$ cat src/rtl/scpu_pkg.sv
// Shared definitions for the pipelined SCPU.
// Holds the 3-bit opcodes, the R-type func codes, the internal decoded op
// enum, and helpers that say which register fields an op reads or writes.
package scpu_pkg;

    localparam logic [2:0] OPC_RTYPE = 3'b000;
    localparam logic [2:0] OPC_MULT  = 3'b001;
    localparam logic [2:0] OPC_BEQ   = 3'b010;
    localparam logic [2:0] OPC_ADDI  = 3'b011;
    localparam logic [2:0] OPC_SUBI  = 3'b100;
    localparam logic [2:0] OPC_STORE = 3'b101;
    localparam logic [2:0] OPC_LOAD  = 3'b110;
    localparam logic [2:0] OPC_SLT   = 3'b111;

    localparam int unsigned FN_AND = 0;
    localparam int unsigned FN_OR  = 1;
    localparam int unsigned FN_XOR = 2;
    localparam int unsigned FN_ADD = 3;
    localparam int unsigned FN_SUB = 4;

    typedef enum logic [3:0] {
        OP_NOP, OP_AND, OP_OR, OP_XOR, OP_ADD, OP_SUB,
        OP_MULT, OP_BEQ, OP_SLT, OP_ADDI, OP_SUBI, OP_STORE, OP_LOAD
    } op_e;

    // Unknown R-type func codes collapse to NOP: they retire but touch nothing.
    function automatic op_e decode_op(input logic [2:0] opc, input int unsigned func);
        op_e op;
        op = OP_NOP;
        case (opc)
            OPC_RTYPE: begin
                case (func)
                    FN_AND:  op = OP_AND;
                    FN_OR:   op = OP_OR;
                    FN_XOR:  op = OP_XOR;
                    FN_ADD:  op = OP_ADD;
                    FN_SUB:  op = OP_SUB;
                    default: op = OP_NOP;
                endcase
            end
            OPC_MULT:  op = OP_MULT;
            OPC_BEQ:   op = OP_BEQ;
            OPC_ADDI:  op = OP_ADDI;
            OPC_SUBI:  op = OP_SUBI;
            OPC_STORE: op = OP_STORE;
            OPC_LOAD:  op = OP_LOAD;
            default:   op = OP_SLT;
        endcase
        return op;
    endfunction

    function automatic logic writes_rd(input op_e op);
        return (op inside {OP_AND, OP_OR, OP_XOR, OP_ADD, OP_SUB,
                           OP_MULT, OP_BEQ, OP_SLT});
    endfunction

    function automatic logic writes_rl(input op_e op);
        return (op inside {OP_MULT, OP_BEQ, OP_SLT});
    endfunction

    function automatic logic writes_rt(input op_e op);
        return (op inside {OP_ADDI, OP_SUBI, OP_LOAD});
    endfunction

    function automatic logic reads_rs(input op_e op);
        return (op != OP_NOP);
    endfunction

    function automatic logic reads_rt(input op_e op);
        return (op inside {OP_AND, OP_OR, OP_XOR, OP_ADD, OP_SUB,
                           OP_MULT, OP_BEQ, OP_SLT, OP_STORE});
    endfunction

endpackage

$ cat src/rtl/scpu_alu.sv
// Combinational execute-stage datapath.
// Ports: op (decoded op), a (rs operand), b (rt operand), imm (sign-extended
// immediate); res_d = value for rd (or rt for ADDI/SUBI), res_l = value for rl,
// addr = LOAD/STORE address (rs + imm, truncated to AW bits).
module scpu_alu
    import scpu_pkg::*;
#(
    parameter int DW = 16,
    parameter int AW = 13
) (
    input  op_e           op,
    input  logic [DW-1:0] a,
    input  logic [DW-1:0] b,
    input  logic [DW-1:0] imm,
    output logic [DW-1:0] res_d,
    output logic [DW-1:0] res_l,
    output logic [AW-1:0] addr
);

    logic signed [2*DW-1:0] prod;
    logic                   eq;
    logic                   lt;

    assign prod = $signed(a) * $signed(b);
    assign eq   = (a == b);
    assign lt   = ($signed(a) < $signed(b));
    assign addr = AW'(a + imm);

    always_comb begin
        res_d = '0;
        res_l = '0;
        case (op)
            OP_AND:  res_d = a & b;
            OP_OR:   res_d = a | b;
            OP_XOR:  res_d = a ^ b;
            OP_ADD:  res_d = a + b;
            OP_SUB:  res_d = a - b;
            OP_MULT: begin
                res_d = prod[2*DW-1:DW];
                res_l = prod[DW-1:0];
            end
            // Compare ops write a one-hot pair: rd=1/rl=0 when true.
            OP_BEQ: begin
                res_d = DW'(eq);
                res_l = DW'(!eq);
            end
            OP_SLT: begin
                res_d = DW'(lt);
                res_l = DW'(!lt);
            end
            OP_ADDI: res_d = a + imm;
            OP_SUBI: res_d = a - imm;
            default: begin
                res_d = '0;
                res_l = '0;
            end
        endcase
    end

endmodule

$ cat src/rtl/scpu_pipe_fwd.sv
// Five-stage pipelined SCPU with full operand forwarding and a one-cycle
// load-use interlock.
// Ports: clk/rst_n; in_valid+instruction from the driver, busy back-pressure;
// out_valid pulses once per retired instruction; reg_flat exposes every
// register; WEN (active low)/ADDR/MEM_in drive a synchronous single-port RAM
// whose read data returns on MEM_out one cycle after ADDR is sampled.
// Stages: S1 latch, S2 decode, S3 read/forward/execute + RAM request,
// S4 RAM access, S5 load capture and writeback.
module scpu_pipe_fwd
    import scpu_pkg::*;
#(
    parameter  int DW   = 16,
    parameter  int NREG = 16,
    parameter  int AW   = 13,
    localparam int RW   = $clog2(NREG),
    localparam int IW   = 3 + 4 * RW
) (
    input  logic               clk,
    input  logic               rst_n,
    input  logic               in_valid,
    input  logic [IW-1:0]      instruction,
    input  logic [DW-1:0]      MEM_out,
    output logic               busy,
    output logic               out_valid,
    output logic [NREG*DW-1:0] reg_flat,
    output logic               WEN,
    output logic [AW-1:0]      ADDR,
    output logic [DW-1:0]      MEM_in
);

    genvar gi;

    // Pipeline state
    logic          s1_valid_reg, s2_valid_reg, s3_valid_reg;
    logic [IW-1:0] s1_instr_reg, s2_instr_reg;
    op_e           s3_op_reg;
    logic [RW-1:0] s3_rs_reg, s3_rt_reg, s3_rd_reg, s3_rl_reg;
    logic [DW-1:0] s3_imm_reg;

    // Each in-flight instruction carries up to two writes: "d" (rd or rt) and
    // "l" (rl). The l write is applied last so it wins when rd==rl.
    logic          s4_valid_reg, s4_load_reg, s4_we_d_reg, s4_we_l_reg;
    logic [RW-1:0] s4_wa_d_reg, s4_wa_l_reg;
    logic [DW-1:0] s4_wd_d_reg, s4_wd_l_reg;
    logic          s5_valid_reg, s5_load_reg, s5_we_d_reg, s5_we_l_reg;
    logic [RW-1:0] s5_wa_d_reg, s5_wa_l_reg;
    logic [DW-1:0] s5_wd_d_reg, s5_wd_l_reg;

    logic [DW-1:0] regs_reg [NREG];
    logic          out_valid_reg, wen_reg;
    logic [AW-1:0] addr_reg;
    logic [DW-1:0] mem_in_reg;

    // Decode of the instruction sitting in S2
    logic [2:0]    s2_opc;
    logic [RW-1:0] s2_rs, s2_rt, s2_rd, s2_rl;
    logic [2*RW-1:0] s2_imm;
    op_e           dec_op;

    assign s2_opc = s2_instr_reg[IW-1 -: 3];
    assign s2_rs  = s2_instr_reg[4*RW-1 -: RW];
    assign s2_rt  = s2_instr_reg[3*RW-1 -: RW];
    assign s2_rd  = s2_instr_reg[2*RW-1 -: RW];
    assign s2_rl  = s2_instr_reg[RW-1:0];
    assign s2_imm = s2_instr_reg[2*RW-1:0];
    assign dec_op = decode_op(s2_opc, 32'(s2_rl));

    // Operand forwarding: S4 beats S5 beats the register file, and inside a
    // stage the rl write is checked first because it is the one that lands.
    logic [DW-1:0] opnd_rs, opnd_rt;

    generate
        for (gi = 0; gi < 2; gi++) begin : g_fwd
            logic [RW-1:0] src;
            logic [DW-1:0] val;
            assign src = (gi == 0) ? s3_rs_reg : s3_rt_reg;
            always_comb begin
                if (s4_we_l_reg && (s4_wa_l_reg == src))
                    val = s4_wd_l_reg;
                else if (s4_we_d_reg && (s4_wa_d_reg == src))
                    val = s4_wd_d_reg;
                else if (s5_we_l_reg && (s5_wa_l_reg == src))
                    val = s5_wd_l_reg;
                else if (s5_we_d_reg && (s5_wa_d_reg == src))
                    val = s5_load_reg ? MEM_out : s5_wd_d_reg;
                else
                    val = regs_reg[src];
            end
        end
    endgenerate

    assign opnd_rs = g_fwd[0].val;
    assign opnd_rt = g_fwd[1].val;

    // A LOAD in S4 has no data yet; anything in S3 that needs it waits one
    // cycle and then picks the data up from S5 (MEM_out).
    logic stall, s3_go, accept;

    assign stall = s3_valid_reg && s4_load_reg &&
                   ((reads_rs(s3_op_reg) && (s3_rs_reg == s4_wa_d_reg)) ||
                    (reads_rt(s3_op_reg) && (s3_rt_reg == s4_wa_d_reg)));
    assign s3_go  = s3_valid_reg && !stall;
    assign accept = in_valid && !stall;

    logic [DW-1:0] alu_res_d, alu_res_l;
    logic [AW-1:0] alu_addr;

    scpu_alu #(
        .DW (DW),
        .AW (AW)
    ) u_alu (
        .op    (s3_op_reg),
        .a     (opnd_rs),
        .b     (opnd_rt),
        .imm   (s3_imm_reg),
        .res_d (alu_res_d),
        .res_l (alu_res_l),
        .addr  (alu_addr)
    );

    // Pipeline advance
    always_ff @(posedge clk or negedge rst_n) begin
        if (!rst_n) begin
            s1_valid_reg <= 1'b0;
            s1_instr_reg <= '0;
            s2_valid_reg <= 1'b0;
            s2_instr_reg <= '0;
            s3_valid_reg <= 1'b0;
            s3_op_reg    <= OP_NOP;
            s3_rs_reg    <= '0;
            s3_rt_reg    <= '0;
            s3_rd_reg    <= '0;
            s3_rl_reg    <= '0;
            s3_imm_reg   <= '0;
            s4_valid_reg <= 1'b0;
            s4_load_reg  <= 1'b0;
            s4_we_d_reg  <= 1'b0;
            s4_we_l_reg  <= 1'b0;
            s4_wa_d_reg  <= '0;
            s4_wa_l_reg  <= '0;
            s4_wd_d_reg  <= '0;
            s4_wd_l_reg  <= '0;
            s5_valid_reg <= 1'b0;
            s5_load_reg  <= 1'b0;
            s5_we_d_reg  <= 1'b0;
            s5_we_l_reg  <= 1'b0;
            s5_wa_d_reg  <= '0;
            s5_wa_l_reg  <= '0;
            s5_wd_d_reg  <= '0;
            s5_wd_l_reg  <= '0;
            wen_reg      <= 1'b1;
            addr_reg     <= '0;
            mem_in_reg   <= '0;
        end else begin
            if (!stall) begin
                s1_valid_reg <= accept;
                if (accept)
                    s1_instr_reg <= instruction;
                s2_valid_reg <= s1_valid_reg;
                s2_instr_reg <= s1_instr_reg;
                s3_valid_reg <= s2_valid_reg;
                s3_op_reg    <= dec_op;
                s3_rs_reg    <= s2_rs;
                s3_rt_reg    <= s2_rt;
                s3_rd_reg    <= s2_rd;
                s3_rl_reg    <= s2_rl;
                s3_imm_reg   <= {{(DW-2*RW){s2_imm[2*RW-1]}}, s2_imm};
            end

            // A stalled S3 sends a bubble into S4 (all write enables low).
            s4_valid_reg <= s3_go;
            s4_load_reg  <= s3_go && (s3_op_reg == OP_LOAD);
            s4_we_d_reg  <= s3_go && (writes_rd(s3_op_reg) || writes_rt(s3_op_reg));
            s4_we_l_reg  <= s3_go && writes_rl(s3_op_reg);
            s4_wa_d_reg  <= writes_rt(s3_op_reg) ? s3_rt_reg : s3_rd_reg;
            s4_wa_l_reg  <= s3_rl_reg;
            s4_wd_d_reg  <= alu_res_d;
            s4_wd_l_reg  <= alu_res_l;

            s5_valid_reg <= s4_valid_reg;
            s5_load_reg  <= s4_load_reg;
            s5_we_d_reg  <= s4_we_d_reg;
            s5_we_l_reg  <= s4_we_l_reg;
            s5_wa_d_reg  <= s4_wa_d_reg;
            s5_wa_l_reg  <= s4_wa_l_reg;
            s5_wd_d_reg  <= s4_wd_d_reg;
            s5_wd_l_reg  <= s4_wd_l_reg;

            wen_reg <= !(s3_go && (s3_op_reg == OP_STORE));
            if (s3_go && ((s3_op_reg == OP_STORE) || (s3_op_reg == OP_LOAD))) begin
                addr_reg   <= alu_addr;
                mem_in_reg <= opnd_rt;
            end
        end
    end

    // Writeback from S5; load data is taken straight off MEM_out.
    always_ff @(posedge clk or negedge rst_n) begin
        if (!rst_n) begin
            for (int i = 0; i < NREG; i++)
                regs_reg[i] <= '0;
            out_valid_reg <= 1'b0;
        end else begin
            if (s5_we_d_reg)
                regs_reg[s5_wa_d_reg] <= s5_load_reg ? MEM_out : s5_wd_d_reg;
            if (s5_we_l_reg)
                regs_reg[s5_wa_l_reg] <= s5_wd_l_reg;
            out_valid_reg <= s5_valid_reg;
        end
    end

    generate
        for (gi = 0; gi < NREG; gi++) begin : g_flat
            assign reg_flat[gi*DW +: DW] = regs_reg[gi];
        end
    endgenerate

    assign busy      = stall;
    assign out_valid = out_valid_reg;
    assign WEN       = wen_reg;
    assign ADDR      = addr_reg;
    assign MEM_in    = mem_in_reg;

endmodule

$ cat config.mk
export PLATFORM = asap7
export DESIGN_NAME = scpu_pipe_fwd
export DESIGN_NICKNAME = d
export VERILOG_FILES = /design/src/rtl/scpu_pkg.sv /design/src/rtl/scpu_alu.sv /design/src/rtl/scpu_pipe_fwd.sv
export SDC_FILE = /design/constraint.sdc
export NUM_CORES = 2
export LEC_CHECK = 0
export ABC_AREA = 0
export BUFFER_PORTS_ARGS = -buffer_cell BUFx2_ASAP7_75t_R
export CAP_MARGIN = 20
export CORE_UTILIZATION = 60
export CORNER = BC
export CTS_CLUSTER_SIZE = 20
export DETAILED_ROUTE_END_ITERATION = 6
export PLACE_DENSITY = 0.81
export SYNTH_ARGS = -nofsm -noshare
export SYNTH_HDL_FRONTEND = slang
export SYNTH_SLANG_ARGS = --single-unit
$ cat constraint.sdc
# times in ps, capacitances in fF
create_clock -name clk -period 1880 [get_ports clk]
set_input_delay 376 -clock clk [delete_from_list [all_inputs] [get_ports clk]]
set_output_delay 376 -clock clk [all_outputs]
set_load 0.5 [all_outputs]
* Yosys cells after proc, flatten, opt, wreduce, memory -nomap -nowiden *
Index checks and enable logic that the tools add are counted.

word-level totals
  bits in registers = 444
  output and inout bits = 288

cells by class
  $mul = 1
  multiplexer cells = 28
  equal/unequal tests = 33
  $add $sub $neg = 4
  bitwise operators = 8
  magnitude comparators = 7
  reductions and logical operators = 36

operators by type and width
  operator                                        number
  bitwise mux 256 bit                             2
  two-way mux 256 bit                             2
  two-way mux 16 bit                              15
  case mux 16 bit (10 select lines)               1
  binary-select mux 16 bit (select 4 bit)         2
  demux 16 bit (select 4 bit)                     2
  case mux 16 bit (3 select lines)                1
  == test 4 bit                                   10
  adder 16 bit                                    2
  multiplier 16 x 16 -> 32 bit                    1
  subtractor 16 bit                               2
  case mux 4 bit (7 select lines)                 1
  logical AND 1 bit                               21
  == test 4 x 3 -> 1 bit (second input constant)  5
  == test 4 bit (second input constant)           5
  >= comparator 5 bit (second input constant)     4
  NOT 4 -> 5 bit                                  4
  bitwise AND 16 bit                              1
  == test 16 bit                                  1
  == test 4 x 2 -> 1 bit (second input constant)  4
  < comparator 16 bit                             1
  bitwise OR 16 bit                               1
  XOR 16 bit                                      1
  case mux 3 bit (5 select lines)                 1
  other kinds (16)                                27

* Depth between registers and ports, before layout *
  depth in word-level cells = 11
  mapped depth = 40

* Modules after synthesis *
From an unflattened synthesis, not the netlist that was laid out.

second synthesis, totals
  cells, all modules = 4897
  area total of the unflattened synthesis = 607.476 sq um

modules (own cells, without submodules)
  module         sequential area each (sq um)  area each (sq um)  times used  cells an instance
  scpu_pipe_fwd  165.279                       408.371            1           3030
  scpu_alu       0.000                         199.104            1           1867

* Least setup slack after synthesis *
Ideal clock, no wire load.

  path kind = input-to-reg
  start point = in MEM_out[1]
  end point = reg s4_wd_d_reg[14]
  arrival = 1114.7 ps
  stages = 31
  buffers on the path = 6
  setup time = 14.7 ps
  slack = 750.6 ps
  data required time = 1865.3 ps
  path through = OA21x2 > BUFx2 > OA21x2 > OA211x2 > AOI221x1 > INVx3 > BUFx2 > BUFx2 > AND2x2 > FAx1 > INVx1 > AND3x1 > FAx1 > BUFx2 > INVx1 > AND4x1 > OA211x2 > OR5x1 > BUFx6f > FAx1 > BUFx2 > OA21x2 > OA21x2 > OR4x1 > OA211x2 > OA211x2 > OR4x1 > OA211x2 > OA21x2 > XOR2x2 > AO211x2

on the way
  longest elaborated chain between the ends = 7
  elaborated cells between the ends (all ways) = 15

RTL lines
  what                                                  RTL line              source
  start: declaration                                    scpu_pipe_fwd.sv:22   input logic [DW-1:0] MEM_out,
  two-way mux 16 bit (*)                                scpu_pipe_fwd.sv:85   val = s5_load_reg ? MEM_out : s5_wd_d_reg;
  two-way mux 16 bit                                    scpu_pipe_fwd.sv:84   else if (s5_we_d_reg && (s5_wa_d_reg == src))
  two-way mux 16 bit                                    scpu_pipe_fwd.sv:82   else if (s5_we_l_reg && (s5_wa_l_reg == src))
  two-way mux 16 bit                                    scpu_pipe_fwd.sv:80   else if (s4_we_d_reg && (s4_wa_d_reg == src))
  two-way mux 16 bit                                    scpu_pipe_fwd.sv:78   if (s4_we_l_reg && (s4_wa_l_reg == src))
  multiplier 16 x 16 -> 32 bit (tied with other cells)  scpu_alu.sv:24        assign prod = $signed(a) * $signed(b);
  case mux 16 bit (10 select lines) (*)                 scpu_alu.sv:32        case (op)
  named net alu_res_d[14]                               scpu_pipe_fwd.sv:105  logic [DW-1:0] alu_res_d, alu_res_l;
  end signal: assignment                                scpu_pipe_fwd.sv:177  s4_wd_d_reg <= alu_res_d;
  end: declaration                                      scpu_pipe_fwd.sv:44   logic [DW-1:0] s4_wd_d_reg, s4_wd_l_reg;

The timed path passes the listed nets; every way through them passes the cells marked *.
A chain may end at the register's enable or synchronous reset.

* Worst setup path in the final report *
Same ends and word-level chain as after synthesis.

==> impl_metrics.tcl <==
set metrics [dict create \
    critPathMaxFanout 25 \
    initial_core_util 0.604 \
    netlist_area_um2 617 \
    grt-ovfl-total 0 \
    cts.sinks 436 \
    hold_buffers 0 \
    ff2ff_path_depth 26 \
    cts_setup_buffers 0 \
    synth_common_cells "INVx1, NAND2x1, OA211x2" \
    synth.avg_cell_area_um2 0.124 \
    vias_per_cell 8.74 \
    critPathRequiredTime_ps 1939 \
    hold_depth 1 \
    port_buffers 325 \
    drive_gt1_frac 0.335 \
    finalCriticalPeriod_ps 1241 \
    clk_latency_ps 83 \
    regToRegSetupSlack_ps 702 \
    rsz0062_at_grt "false" \
    num_antenna_cells 0 \
    r2r-end "s4_wd_d_reg[14]" \
    setup_tns_ps 0 \
    ios 326 \
    synth.most_common_cell "INVx1" \
    violations "max-slew violations" \
    synth-seq-cells 436 \
    slew_headroom -0.114 \
    fp.dieH_um 34.1 \
    drt_pass1_iterations 5 \
    wl_per_cell_um 3.26 \
    reg2reg_from "g_fwd[0].src[0]" \
    fp-row-count 118 \
    critPathArrivalTime_ps 1300 \
    fmax_mhz 806 \
    core_area_um2 1020 \
    setup_viol 0 \
    hold_viol 0 \
    period_share 0.660 \
    die_w_um 34.1 \
    htreeDepth 1 \
    critPathKind "primary input to register" \
    cts_buffer_depth 3 \
    status "finished, violations left" \
    gp_congestion 0.647 \
    cts.clk_slew.worst_paths_ps 13 \
    grt_pass1_vias 42532 \
    ys_warn_count 1 \
    wl_um 18600 \
    ys_top_cells_by_area "DFFASRHQNx1, OA211x2, NAND2x1" \
    place_hpwl_um 13200 \
    dieArea_um2 1160 \
    grt_pass1_wl_um 26500 \
    synthCells 4979 \
    whs_endpoint "out_valid" \
    cts_inserted_buffers 26 \
    postCtsResizedCells 0 \
    ys_async_sr_fraction 1.00 \
    ant_nets 0 \
    final_nets 5678 \
    yosysSeqAreaShare 0.268 \
    route.detailed.drc 0 \
    cts_tree "built" \
    cp-end-kind "register" \
    root_buffer "BUFx8" \
    finalClockSkew_ps 12.3 \
    hp-class "register to register" \
    synth_flop_cell "DFFASRHQNx1" \
    synth.top_cell.area_share 0.268 \
    cp-start-kind "primary input" \
    drt_iter0_markers 1606 \
    syn2layout_area_growth_pct 5.63 \
    maxCapViolCount 0 \
    tightestPinTransition_ps 356 \
    largest_reg_flops 256 \
    drv_slew 28 \
    grt_max_degree 119 \
    hold_start "s5_valid_reg" \
    synth_cell_types 49 \
    vias 49849 \
    synth_top_area_cell "DFFASRHQNx1" \
    grt_usage 0.186 \
]
[stage by stage]
stage / setup WS (ps) / util / cell area [um2] / std cells / hold WS [ps]
6_report: 639 / 0.638 / 651 / 5702 / 27.6
5_1_grt: 620 / 0.638 / 651 / 5702 / 29.3
4_1_cts: 651 / 0.637 / 650 / 5696 / 26.5
3_5_place_dp: 576 / 0.627 / 640 / 5659 / 31.6
3_3_place_gp: 601 / 0.627 / 640 / 5659 / 31.4
2_1_floorplan: 751 / - / 636 / 5414 / 30.8
[worst max path at each step]
stage | from | to | cells after the start
finish | MEM_out[1] | s4_wd_d_reg[14] | 27
global route | MEM_out[1] | s4_wd_d_reg[14] | 27
floorplan | MEM_out[1] | s4_wd_d_reg[14] | 31
global placement | MEM_out[5] | s4_wd_d_reg[14] | 25
detailed placement | MEM_out[1] | s4_wd_d_reg[14] | 27
CTS | MEM_out[1] | s4_wd_d_reg[14] | 27
[per-layer routing]
metal	global-route usage	wire, um	up-vias
M1	-	-	16220
M2	0.408	4940	27073
M3	0.380	8950	5813
M4	0.0773	3760	715
M5	0.0476	884	26
M6	0	29	2
M7	0	0	-
[kinds of logic after synthesis]
logic type,after synthesis,share of synthesized area
DFF,436,0.268
other,1,0.0000709
AOI/OAI and AO/OA,1270,0.239
buffers and inverters,1157,0.105
adders and majority gates,321,0.0971
and+or+nand+nor,1518,0.219
xor gates and xnor gates,276,0.0720
[area by class of cell]
type / instances / area [um2]
Sequential cell: 436 / 165
Clock buffer: 34 / 8.91
Inverter: 736 / 32.2
Multi-Input combinational cell: 3385 / 387
Tie cell: 436 / 19.1
Fill cell: 5612 / 369
Tap cell: 296 / 8.63
Timing Repair Buffer: 376 / 29.9
Clock inverter: 3 / 0.554
[worst max-delay path, stage by stage]
cell	delay, ps
BUFx2	12
OA21x2	40
OAI21x1	13
NOR2x1	15
OAI21x1	13
NAND2x1	85
AND2x2	36
FAx1	59
INVx1	26
AND3x1	28
FAx1	106
INVx1	23
NAND2x1	18
AO21x1	17
AOI211x1	8
OR5x1	44
FAx1	106
OA21x2	33
OA21x2	18
OR4x1	25
OA211x2	31
OA211x2	31
OR4x1	25
OA211x2	29
OA21x2	18
XOR2x2	23
AO211x2	19
[cells in the final DEF, fill, tap and decap left out, types with 108 or more instances in the layout]
| master | synthesis | final |
|---|---|---|
| BUFx2 | 384 | 329 |
| DFFASRHQNx1 | 436 | 436 |
| AO21x1 | 153 | 153 |
| INVx1 | 734 | 734 |
| OA21x2 | 145 | 145 |
| NOR2x1 | 108 | 108 |
| XNOR2x2 | 191 | 191 |
| AND3x1 | 122 | 122 |
| FAx1 | 243 | 243 |
| OR3x1 | 176 | 176 |
| OA211x2 | 540 | 540 |
| AOI21x1 | 286 | 286 |
| NAND2x1 | 713 | 713 |
| TIEHIx1 | 1 | 436 |
| AND2x2 | 248 | 248 |
Power is left out: the tool's default activity adds up to more than one toggle a clock period on the data nets, which glitch-free logic cannot reach.
